--- src/rtl/window_accumulator.sv ---
// window_accumulator: per-frame, per-channel statistics over windowed samples.
// Three select-mask streams mark which beats fall in each channel's window;
// for every channel the in-window sum, count and signed peak are built up over
// a FRAME_LEN-beat frame and published together with a one-cycle strobe.
module window_accumulator #(
    parameter int DW        = 16,
    parameter int FRAME_LEN = 256
) (
    input  logic                          clk,
    input  logic                          rst_n,
    input  logic signed [DW-1:0]          sample_data,
    input  logic                          sample_valid,
    input  logic                          sel_1,
    input  logic                          sel_2,
    input  logic                          sel_3,
    input  logic                          sel_en_1,
    input  logic                          sel_en_2,
    input  logic                          sel_en_3,
    input  logic                          ch3_error,
    output logic signed [DW+7:0]          sum_1,
    output logic signed [DW+7:0]          sum_2,
    output logic signed [DW+7:0]          sum_3,
    output logic [$clog2(FRAME_LEN):0]    cnt_1,
    output logic [$clog2(FRAME_LEN):0]    cnt_2,
    output logic [$clog2(FRAME_LEN):0]    cnt_3,
    output logic signed [DW-1:0]          max_1,
    output logic signed [DW-1:0]          max_2,
    output logic signed [DW-1:0]          max_3,
    output logic                          ch3_ok,
    output logic                          align_err,
    output logic                          result_valid
);

    localparam int CW   = $clog2(FRAME_LEN);
    localparam int CNTW = CW + 1;
    localparam int SW   = DW + 8;
    localparam logic signed [DW-1:0] MOST_NEG = {1'b1, {(DW-1){1'b0}}};

    typedef enum logic {IDLE, ACCUM} state_t;

    state_t          state_reg;
    logic [CW-1:0]   beat_cnt_reg;
    logic            align_reg;
    logic            align_next;
    logic            ch3_err_reg;
    logic            ch3_err_next;
    logic            ch3_ok_reg;
    logic            align_err_reg;
    logic            result_valid_reg;

    logic            beat;
    logic            frame_start;
    logic            frame_close;
    logic            misalign_now;
    logic [2:0]      sel_v;
    logic [2:0]      sel_en_v;

    logic signed [SW-1:0] sum_arr [3];
    logic [CNTW-1:0]      cnt_arr [3];
    logic signed [DW-1:0] max_arr [3];

    assign beat        = sample_valid;
    assign frame_start = beat && (state_reg == IDLE);
    assign frame_close = beat && (state_reg == ACCUM) && (beat_cnt_reg == CW'(FRAME_LEN - 1));
    assign sel_v       = {sel_3, sel_2, sel_1};
    assign sel_en_v    = {sel_en_3, sel_en_2, sel_en_1};

    // A beat missing any mask-valid, or a mask-valid with no beat, is misaligned.
    assign misalign_now = beat ? ~(&sel_en_v) : (|sel_en_v);

    // Working frame flags: the start beat reloads them from its own contribution.
    always_comb begin
        align_next   = align_reg | misalign_now;
        ch3_err_next = ch3_err_reg;
        if (frame_start) begin
            align_next   = misalign_now;
            ch3_err_next = ch3_error;
        end else if (state_reg == ACCUM) begin
            ch3_err_next = ch3_err_reg | ch3_error;
        end
    end

    // Frame FSM, beat counter, working flags and the published status/strobe.
    always_ff @(posedge clk or negedge rst_n) begin
        if (!rst_n) begin
            state_reg        <= IDLE;
            beat_cnt_reg     <= '0;
            align_reg        <= 1'b0;
            ch3_err_reg      <= 1'b0;
            ch3_ok_reg       <= 1'b1;
            align_err_reg    <= 1'b0;
            result_valid_reg <= 1'b0;
        end else begin
            align_reg        <= align_next;
            ch3_err_reg      <= ch3_err_next;
            result_valid_reg <= frame_close;
            if (beat) begin
                beat_cnt_reg <= frame_close ? '0 : beat_cnt_reg + CW'(1);
            end
            case (state_reg)
                IDLE:    if (frame_start) state_reg <= ACCUM;
                ACCUM:   if (frame_close) state_reg <= IDLE;
                default: state_reg <= IDLE;
            endcase
            if (frame_close) begin
                ch3_ok_reg    <= ~ch3_err_next;
                align_err_reg <= align_next;
            end
        end
    end

    genvar gi;
    generate
        for (gi = 0; gi < 3; gi++) begin : g_ch
            logic                 in_win;
            logic signed [SW-1:0] sample_ext;
            logic signed [SW-1:0] sum_reg, sum_next, sum_out_reg;
            logic [CNTW-1:0]      cnt_reg, cnt_next, cnt_out_reg;
            logic signed [DW-1:0] max_reg, max_next, max_out_reg;

            assign in_win     = beat & sel_en_v[gi] & sel_v[gi];
            assign sample_ext = {{8{sample_data[DW-1]}}, sample_data};

            // Next working values: reload on the start beat, accumulate afterwards.
            always_comb begin
                sum_next = sum_reg;
                cnt_next = cnt_reg;
                max_next = max_reg;
                if (frame_start) begin
                    sum_next = in_win ? sample_ext : '0;
                    cnt_next = {{(CNTW-1){1'b0}}, in_win};
                    max_next = in_win ? sample_data : MOST_NEG;
                end else if (in_win) begin
                    sum_next = sum_reg + sample_ext;
                    cnt_next = cnt_reg + CNTW'(1);
                    if (sample_data > max_reg) begin
                        max_next = sample_data;
                    end
                end
            end

            // Working accumulators every cycle; output copy on the closing beat.
            always_ff @(posedge clk or negedge rst_n) begin
                if (!rst_n) begin
                    sum_reg     <= '0;
                    cnt_reg     <= '0;
                    max_reg     <= MOST_NEG;
                    sum_out_reg <= '0;
                    cnt_out_reg <= '0;
                    max_out_reg <= MOST_NEG;
                end else begin
                    sum_reg <= sum_next;
                    cnt_reg <= cnt_next;
                    max_reg <= max_next;
                    if (frame_close) begin
                        sum_out_reg <= sum_next;
                        cnt_out_reg <= cnt_next;
                        max_out_reg <= max_next;
                    end
                end
            end

            assign sum_arr[gi] = sum_out_reg;
            assign cnt_arr[gi] = cnt_out_reg;
            assign max_arr[gi] = max_out_reg;
        end
    endgenerate

    assign sum_1        = sum_arr[0];
    assign sum_2        = sum_arr[1];
    assign sum_3        = sum_arr[2];
    assign cnt_1        = cnt_arr[0];
    assign cnt_2        = cnt_arr[1];
    assign cnt_3        = cnt_arr[2];
    assign max_1        = max_arr[0];
    assign max_2        = max_arr[1];
    assign max_3        = max_arr[2];
    assign ch3_ok       = ch3_ok_reg;
    assign align_err    = align_err_reg;
    assign result_valid = result_valid_reg;

endmodule
--- config.mk ---
export PLATFORM = ihp-sg13g2
export DESIGN_NAME = window_accumulator
export DESIGN_NICKNAME = d
export VERILOG_FILES = /design/src/rtl/window_accumulator.sv
export SDC_FILE = /design/constraint.sdc
export NUM_CORES = 1
export LEC_CHECK = 0
export ABC_CLOCK_PERIOD_IN_PS = 2700
export BUFFER_PORTS_ARGS = -buffer_cell sg13g2_buf_2
export CAP_MARGIN = 15
export CORE_MARGIN = 20
export CORE_UTILIZATION = 30
export CTS_BUF_LIST = sg13g2_buf_8
export DETAILED_ROUTE_END_ITERATION = 10
export PLACE_DENSITY_LB_ADDON = 0.15
export SLEW_MARGIN = 10
export SYNTH_ARGS = -nofsm -noshare
export SYNTH_HDL_FRONTEND = slang
export SYNTH_SLANG_ARGS = --single-unit
export TNS_END_PERCENT = 20
--- constraint.sdc ---
create_clock -name clk -period 2.7 [get_ports clk]
set_input_delay 0.135 -clock clk [delete_from_list [all_inputs] [get_ports clk]]
set_output_delay 0.135 -clock clk [all_outputs]
set_load 0.02 [all_outputs]
=== Word-level counts from Yosys, hierarchy flattened ===
Index checks and enable logic that the tools add are counted.

* $add $sub $neg: 7
* Multipliers: 0
* Divide/modulo/power cells: 0
* $lt $le $gt $ge: 3
* Equality and inequality tests: 1
* Shifts and indexed selects: 0
* Multiplexer cells: 35
* Bitwise gates (word level): 11
* Reductions and logical operators: 5

{| class="wikitable"
|+ Operator list
! cell !! count
|-
| 24-bit 2-to-1 mux || 9
|-
| 16-bit 2-to-1 mux || 12
|-
| 24-bit by 16-bit adder with 24-bit output || 3
|-
| 9-bit 2-to-1 mux || 6
|-
| 16-bit > comparator || 3
|-
| 9-bit by 1-bit adder with 9-bit output (second input constant) || 3
|-
| 8-bit by 1-bit adder with 8-bit output (second input constant) || 1
|-
| 8-bit == test (second input constant) || 1
|-
| 8-bit 2-to-1 mux || 1
|-
| 1-bit AND || 6
|-
| 1-bit 2-to-1 mux || 6
|-
| 1-bit logical AND || 3
|-
| 1-bit inverter || 3
|-
| 3-bit AND reduction || 1
|-
| 3-bit OR reduction || 1
|-
| 1-bit bitwise OR || 2
|-
| 1-bit case mux with 2 select lines || 1
|}

* Flip-flop bits (word level): 308
* Bits in latches: 0
* Memory bits (writable): 0
* Memory bits (read-only): 0
* Bits of input ports: 26
* Memories kept: 0

=== Longest topological paths before layout ===
Gate-level depths: netlist of the first run.

* Depth after elaboration: 5
* Mapped depth: 18

=== Worst setup path before layout of the first run ===
No wires, ideal clock.

* Path type: reg2reg
* Start point: register g_ch[1].sum_reg[0]
* End point: register g_ch[1].sum_out_reg[15] (netlist: sum_2[15])
* Setup time: 0.119 ns
* Arrival time: 1.879 ns
* Data required time: 2.581 ns
* Setup slack: 0.702 ns
* Stages on the path, launching flop included: 17
* Buffers on the path: 7
* Clock period less this slack: 1.998 ns
* Path through: dfrbpq_1 and2_2 buf_8 o21ai_1 buf_4 a221oi_1 buf_8 or2_2 buf_8 nand3_1 buf_4 a221oi_1 buf_2 buf_8 mux2_1 a221oi_1 mux2_1

* Word-level cells in the longest chain between the ends: 3

{| class="wikitable"
|+ RTL lines
! what !! RTL line !! text
|-
| start: declaration || 117 || <nowiki>logic signed [SW-1:0] sum_reg, sum_next, sum_out_reg;</nowiki>
|-
| start signal: assignment || 152 || <nowiki>sum_reg <= sum_next;</nowiki>
|-
| 24-bit by 16-bit adder with 24-bit output || 134 || <nowiki>sum_next = sum_reg + sample_ext;</nowiki>
|-
| 24-bit 2-to-1 mux || 133 || <nowiki>end else if (in_win) begin</nowiki>
|-
| 24-bit 2-to-1 mux || 129 || <nowiki>if (frame_start) begin</nowiki>
|-
| named net g_ch[1].sum_next[15] || 117 ||
|-
| end signal: assignment || 156 || <nowiki>sum_out_reg <= sum_next;</nowiki>
|-
| end: declaration || 117 ||
|}

The timed path passes the listed nets, and every way through them passes these cells.
A chain may end at the register's enable or synchronous reset.

=== Final worst setup path of the first run ===
* Start point: register g_ch[1].sum_reg[1]
* End point: register g_ch[1].sum_out_reg[23] (netlist: sum_2[23])

* Word-level cells in the longest chain between the ends: 3

{| class="wikitable"
|+ RTL lines
! what !! RTL line
|-
| 24-bit by 16-bit adder with 24-bit output || 134
|-
| 24-bit 2-to-1 mux || 133
|-
| 24-bit 2-to-1 mux || 129
|}

Every way passes these cells.

==> summary.md, run 1 <==
| Metric | Value |
|---|---|
| Post-DP HPWL | `slightly above 70000 um` |
| Largest net degree at the start of global routing | `9` |
| Tapcell Cnt | `0` |
| Setup violations, final | `0` |
| Metal2 WL | `around 44000 um` |
| Sw Pwr | `roughly 0.0034 W` |
| Clock network power share | `19.6%` |
| Worst-skew pair later-pin latency | `between 0.3 and 0.4 ns` |
| Fmax | `about 400 MHz` |
| Multi-input gate area | `between 0.015 and 0.02 mm^2` |
| Worst-margin pin slew | `between 0.4 and 0.5 ns` |
| Critical path peak fanout | `8` |
| Yosys warning total | `1` |
| CP Class | `reg -> reg` |
| Hold path cells | `3` |
| Max_slew headroom | `roughly four fifths` |
| Most frequent CP cell | `a221oi_1` |
| Critical Path RT | `about 2.9 ns` |
| R2r startpoint | `g_ch[1].sum_reg[1]` |
| Fin crit share | `92.3%` |
| Non-Filler Instances | `2514` |
| Metal4 wire length | `slightly below 2000 um` |
| Crit path max-delay family | `compound AO/OA/AOI/OAI gates` |
| Grt total ovfl | `0` |
| CP Buf/Inv Count | `4` |
| Initial antenna violation count | `0` |
| Pwr Density | `about 350 mW/mm^2` |
| Leak | `between 4000 and 5000 nW` |
| Max reg flops | `72` |
| H-tree depth | `3` |
| Comb power frac | `21.8%` |
| Post-synth top area cell | `dfrbpq_1` |
| Setup slack, reg-to-reg | `roughly 0.21 ns` |
| First-pass GRT wire length | `roughly 130000 um` |
| Final setup TNS | `0 ns` |
| Setup Buffers After CTS | `0` |
| CP endpoint kind | `flop` |
| Port Buffers | `around 180` |
| CP max stage delay | `between 0.3 and 0.4 ns` |
| Placed Cells | `2456` |
| Initial DRC count | `approximately 800` |
| Final Hold Viols | `0` |
| CTS Buffer Depth | `3` |
| Synth Net Count | `2307` |
| Core footprint | `about 0.11 mm^2` |
| Root Driver | `buf_8` |
| Post-DR vias/cell | `around 6.6` |
| Post-layout min period | `about 2.5 ns` |
| Routed wl Metal3 | `43500 um` |
| CTS tree | `done` |
| Synth Flop Type | `dfrbpq_1` |
| Register area share after synthesis | `between 40% and 50%` |
| Synth Instances | `roughly 2300` |
| Hold EP | `g_ch[2].sum_reg[0]` |
| Status | `complete, no violations` |
| Cells along the critical path | `buf_1, o21ai_1, a221oi_1, buf_2, a21o_1, a221oi_1, a221oi_1, buf_2, buf_1, nand2b_1, a21oi_1, xnor2_1, o21ai_1` |
| Initial Util | `between 30% and 40%` |
| Row cnt | `88` |
| Power Internal | `0.00963 W` |
| Post-synth cell types | `35` |
| Sw Share | `between 20% and 30%` |
| Total CTS buffers | `between 40 and 50` |
| DR WL/cell | `35.7 um` |
| Synth top cells by count | `308 x dfrbpq_1, 225 x nor2_1, 211 x nand2_1, 197 x o21ai_1, 166 x buf_1` |
| Area Overhead vs Synth | `7.15%` |
| Syn avg cell area | `approximately 15 um^2` |
| Hold Path Origin | `sample_data[0]` |
| Worst-path clk slew | `around 0.03 ns` |
| Peak VDD IR | `~7800 uV` |
| Filler Cells Inserted | `around 7500` |
| Die area | `0.143 mm^2` |
| Vias | `about 17000` |
| Reg2reg path depth | `13` |
| Cell Area, Synth | `0.0344 mm^2` |
| Reg area | `approximately 0.015 mm^2` |
| Nets | `approximately 2500` |
| Total Routing Usage GR | `roughly 8%` |
| Max-slew violation count | `0` |
| I/O pin total | `176` |
| DIE WIDTH | `379 um` |
| Antenna-violating nets left | `0` |
| Hold Path Class | `in -> reg` |
| Final Wtd Congestion | `0.507` |
| Layout cell share with drive strength beyond 1 | `10.5%` |
| Worst flop-to-flop path endpoint | `sum_2[23]` |
| Drt first pass iters | `4` |
| Startpoint types | `flop` |
| Vias in the first global route | `17046` |
| Synth Register Bits | `just over 300` |
| Ranking of synthesized cells by area | `dfrbpq_1 44%, mux2_1 8.0%, o21ai_1 5.2%` |
| Most numerous cell in the Yosys netlist | `dfrbpq_1` |
| Max-fanout violation count | `0` |
| Slowest-stage cell, CP | `a221oi_1` |
| Die height | `approximately 380 um` |
| DR DRC count | `0` |
| Ant. Diodes | `0` |
| Synth top area share | `43.9%` |
| Clock skew | `0.0161 ns` |
| Final WL | `between 80000 and 90000 um` |
| Sequential fraction of design power | `58.5%` |
| Maxcap violations | `0` |
| Unrepaired setup endpoints after global routing | `false` |
| Arrival time at the worst endpoint | `about 2.7 ns` |
| Clock Sinks | `around 300` |
-- timing repair --
| action | 4_1_cts | 5_1_grt |
|---|---|---|
| resized for setup | 0 | 1 |
| hold endpoints to repair | 1 | 0 |
| endpoints found under the setup margin | 0 | 35 |
| hold buffers | 1 | 0 |
-- power by group through the flow --
stage          logic [W]  registers, W  clock network, W
5_1_grt          0.00319       0.00773           0.00279
3_3_place_gp     0.00279       0.00772                 0
2_1_floorplan    0.00248       0.00735                 0
3_5_place_dp     0.00283       0.00771                 0
6_report         0.00286       0.00766           0.00257
4_1_cts          0.00285       0.00765           0.00262
-- worst min-delay path, delay by kind of cell --
| kind | cells | cell delay [ns] |
|---|---|---|
| buffers and inverters | 1 | 0.09 |
| xor gates and xnor gates | 1 | 0.08 |
| and+or+nand+nor | 1 | 0.05 |
-- layout make-up --
type | instances | share of cell area [%]
Clock inverter | 8 | 0.138
Inverter | 129 | 1.92
Sequential cell | 308 | 40.9
Multi-Input combinational cell | 1577 | 44.0
Timing Repair Buffer | 443 | 9.87
Clock buffer | 49 | 3.13
-- layout by cell type, fill, tap and decap left out --
master and count:
nand3b_1 11, or2_2 1, or2_1 22, and4_1 12, xor2_1 37, nor4_2 1, or3_1 10, a21oi_1 141
inv_2 4, nor2_2 1, a22oi_1 74, and2_1 35, mux2_1 151, nand3_1 99, and2_2 1, a21o_1 26
dlygate4sd3_1 1, xnor2_1 45, a21oi_2 3, a221oi_1 45, nor2b_1 21, buf_2 198, and3_1 17, nand4_1 43
o21ai_1 197, buf_1 239, nor3_1 49, nand2_1 211, dfrbpq_1 308, nand2b_1 51, buf_4 3, buf_8 51
or4_1 6, inv_1 132, nor2_1 225, inv_4 1, nor4_1 42
-- routing by layer --
metal | part of all wire [%] | vias up | track usage, %
Metal3 | 48 | 307 | 14.0
Metal2 | 49 | 7860 | 18.3
Metal5 | 0.020 | - | 0
Metal1 | - | 8512 | -
Metal4 | 2.2 | 2 | 0.106
-- cell families after synthesis --
group / synth area share, %
compound gates: 14.2
xor+xnor: 3.46
buf+inv: 8.99
flops: 43.9
mux: 7.96
simple gates: 21.5
-- through the flow --
step                      power [W]  cell area (um^2)  hold WS (ns)  utilization [%]  setup slack [ns]
final                        0.0131             36900        0.0706             32.8             0.208
after CTS                    0.0131             36900        0.0236             32.8             0.183
after global routing         0.0137             36900        0.0174             32.8            0.0575
after detailed placement     0.0105             35600         0.276             31.7             0.120
after global placement       0.0105             35600         0.267             31.7             0.117
after floorplan             0.00982             34400         0.232                -             0.702
-- worst max-delay path by stage --
stage / startpoint / to / slack [ns] / cells past startpoint
floorplan: g_ch[1].sum_reg[0] / sum_2[15] / 0.70 / 16
global placement: sample_valid / sum_1[9] / 0.12 / 10
detailed placement: sample_valid / sum_1[11] / 0.12 / 10
CTS: beat_cnt_reg[0] / sum_1[9] / 0.18 / 9
global route: g_ch[1].sum_reg[1] / sum_2[23] / 0.06 / 13
finish: g_ch[1].sum_reg[1] / sum_2[23] / 0.21 / 13
Note: power is estimated with default switching activity, not from simulation.
==> inputs of run 2 (changes only) <==
--- a/config.mk
+++ b/config.mk
@@ -5,10 +5,11 @@
 export SDC_FILE = /design/constraint.sdc
 export NUM_CORES = 1
 export LEC_CHECK = 0
-export ABC_CLOCK_PERIOD_IN_PS = 2700
+export ABC_AREA = 1
+export ABC_CLOCK_PERIOD_IN_PS = 3000
 export BUFFER_PORTS_ARGS = -buffer_cell sg13g2_buf_2
 export CAP_MARGIN = 15
-export CORE_MARGIN = 20
+export CORE_MARGIN = 30
 export CORE_UTILIZATION = 30
 export CTS_BUF_LIST = sg13g2_buf_8
 export DETAILED_ROUTE_END_ITERATION = 10
==> constraint.sdc (replaced) <==
create_clock -name clk -period 3 [get_ports clk]
set_input_delay 0.15 -clock clk [delete_from_list [all_inputs] [get_ports clk]]
set_output_delay 0.15 -clock clk [all_outputs]
set_load 0.02 [all_outputs]
==> summary.md, run 2 <==
| Metric | Value |
|---|---|
| Worst-margin pin slew | `0.505 ns` |
| Ant. Diodes | `0` |
| Die height | `between 300 and 400 um` |
| Cells along the critical path | `nand2_1, nor2b_1, nand2_1, nor2b_1, nand2_1, nor2b_1, nand2_1, nor2b_1, nand2_1, inv_1, buf_2, buf_2, buf_1, mux2_1` |
| Critical Path RT | `about 3.2 ns` |
| Leak | `around 4300 nW` |
| H-tree depth | `3` |
| CP startpoint | `beat_cnt_reg[0]` |
| Peak VDD IR | `between 8000 and 9000 uV` |
| DR WL/cell | `between 30 and 40 um` |
| Placed inst area | `~0.032 mm^2` |
| CP Class | `reg -> reg` |
| Ranking of synthesized cells by area | `dfrbpq_1 50%, mux2_1 7.7%, nand2_1 7.1%` |
| Fin crit share | `slightly below 90%` |
| Tapcell Cnt | `0` |
| Synth Net Count | `1938` |
| Synth Register Bits | `roughly 310` |
| Max reg flops | `72` |
| Final setup TNS | `0 ns` |
| Placed Cells | `around 2200` |
| First-pass GRT wire length | `109000 um` |
| DR DRC count | `0` |
| Final instance area | `around 0.033 mm^2` |
| Antenna-violating nets left | `0` |
| Final Hold Viols | `0` |
| Syn avg cell area | `15.8 um^2` |
| DIE WIDTH | `about 380 um` |
| Critical path peak fanout | `8` |
| Core footprint | `~0.099 mm^2` |
| Post-synth cell types | `33` |
| I/O pin total | `~180` |
| Grt total ovfl | `0` |
| Vias in the first global route | `14237` |
| Post-layout min period | `around 2.6 ns` |
| Non-Filler Instances | `2221` |
| Post-DR vias/cell | `6.12` |
| Vias | `13594` |
| Setup slack, reg-to-reg | `roughly 0.38 ns` |
| Layout cell share with drive strength beyond 1 | `roughly 14%` |
| Cell Area, Synth | `approximately 0.03 mm^2` |
| Reg2reg path depth | `14` |
| Synth top cells by count | `308 x dfrbpq_1, 295 x nand2_1, 223 x o21ai_1, 171 x inv_1, 128 x mux2_1` |
| Worst flop-to-flop path endpoint | `cnt_2[4]` |
| CP Buf/Inv Count | `4` |
| Largest net degree at the start of global routing | `9` |
| Initial DRC count | `about 560` |
| Register area share after synthesis | `approximately 50%` |
| Root Driver | `buf_8` |
| Yosys warning total | `1` |
| Cts hold-fix bufs | `0` |
| Critical path depth | `14` |
| Most numerous cell in the Yosys netlist | `dfrbpq_1` |
| Worst-skew pair later-pin latency | `about 0.33 ns` |
| CTS tree | `done` |
| Hold Path Class | `in -> reg` |
| Status | `complete, no violations` |
| Maxcap violations | `0` |
| Most frequent CP cell | `nand2_1` |
| Slowest-stage cell, CP | `inv_1` |
| Commonest non-fill, non-tap cells in the layout | `308 x dfrbpq_1, 295 x nand2_1, 223 x o21ai_1` |
| Unrepaired setup endpoints after global routing | `false` |
| Max-slew violation count | `0` |
| Hold Path Origin | `sample_valid` |
| Final WL | `74100 um` |
| Worst-path clk slew | `0.03 ns` |
| Nets | `2243` |
| Crit path max-delay family | `simple AND/OR/NAND/NOR gates` |
| Hold EP | `beat_cnt_reg[0]` |
| Die area | `about 0.14 mm^2` |
| Leading cell type in the layout, fill and taps excluded | `dfrbpq_1` |
| Arrival time at the worst endpoint | `2.81 ns` |
| Initial Util | `slightly above 30%` |
| Synth Instances | `1912` |
| Clock skew | `~0.023 ns` |
| Max_slew headroom | `~80%` |
| Port Buffers | `roughly 180` |
| Drt first pass iters | `4` |
| Final Wtd Congestion | `just over 0.5` |
| Synth Flop Type | `dfrbpq_1` |
| Fmax | `about 380 MHz` |
| Total CTS buffers | `49` |
| Setup Buffers After CTS | `0` |
| Setup violations, final | `0` |
| Post-DP HPWL | `roughly 59000 um` |
| Post-synth top area cell | `dfrbpq_1` |
| Post-CTS sizing | `0` |
| Synth top area share | `about half` |
| Row cnt | `83` |
| Area Overhead vs Synth | `10.5%` |
| CP max stage delay | `0.41 ns` |
| CP endpoint kind | `flop` |
| Hold path cells | `2` |
| Initial antenna violation count | `1` |
| Startpoint types | `flop` |
| Pwr Density | `roughly 370 mW/mm^2` |
| R2r startpoint | `beat_cnt_reg[0]` |
| Total Routing Usage GR | `approximately 6.7%` |
| Max-fanout violation count | `0` |
| Clock Sinks | `308` |
| CTS Buffer Depth | `3` |
run 2: report_power, final:
group	switching, W	total (W)	internal [W]
registers	0.000382	0.00706	0.00667
clock network	0.00109	0.00231	0.00122
logic	0.00189	0.00313	0.00124
run 2: final cells by class:
cell class,count,area (um^2)
clock buffers,49,1160
inverters,178,985
repair buffers,371,3040
fillers,6545,66100
multi-input cells,1309,13000
clock inverters,6,43.5
flip-flops and latches,308,15100
run 2: per-layer routing:
metal	global-route usage [%]	up-vias	wire length, um
Metal2	14.4	6247	35100
Metal1	-	7142	-
Metal4	0.0148	4	992
Metal3	12.6	201	38000
Metal5	0	-	21
run 2: worst max path at each step:
stage,to,slack [ns]
detailed placement,cnt_2[6],0.25
CTS,cnt_2[7],0.35
finish,cnt_2[4],0.38
floorplan,sum_2[22],0.92
global route,cnt_2[4],0.06
global placement,cnt_2[7],0.28
run 2: worst register-to-register path, delay by kind of cell (launching register included):
kind                   cells  stage delay, ns
AND/OR/NAND/NOR            9            1.09
buffers and inverters      4            1.02
multiplexers               1            0.20
flip-flops                 1            0.19
run 2: cell families after synthesis:
family,Yosys count,synth area share [%]
AOI/OAI and AO/OA,357,11.0
xor gates and xnor gates,83,3.99
buffers and inverters,295,6.82
DFF,308,50.0
muxes,128,7.70
and+or+nand+nor,741,20.5
run 2: stage by stage:
stage               power (W)  util [%]  hold WS, ns  setup slack, ns
global route           0.0132      33.5       0.0200           0.0604
detailed placement     0.0102      32.3        0.267            0.248
finish                 0.0125      33.5       0.0644            0.383
floorplan             0.00941         -        0.247            0.918
global placement       0.0102      32.3        0.268            0.281
CTS                    0.0125      33.5       0.0230            0.352
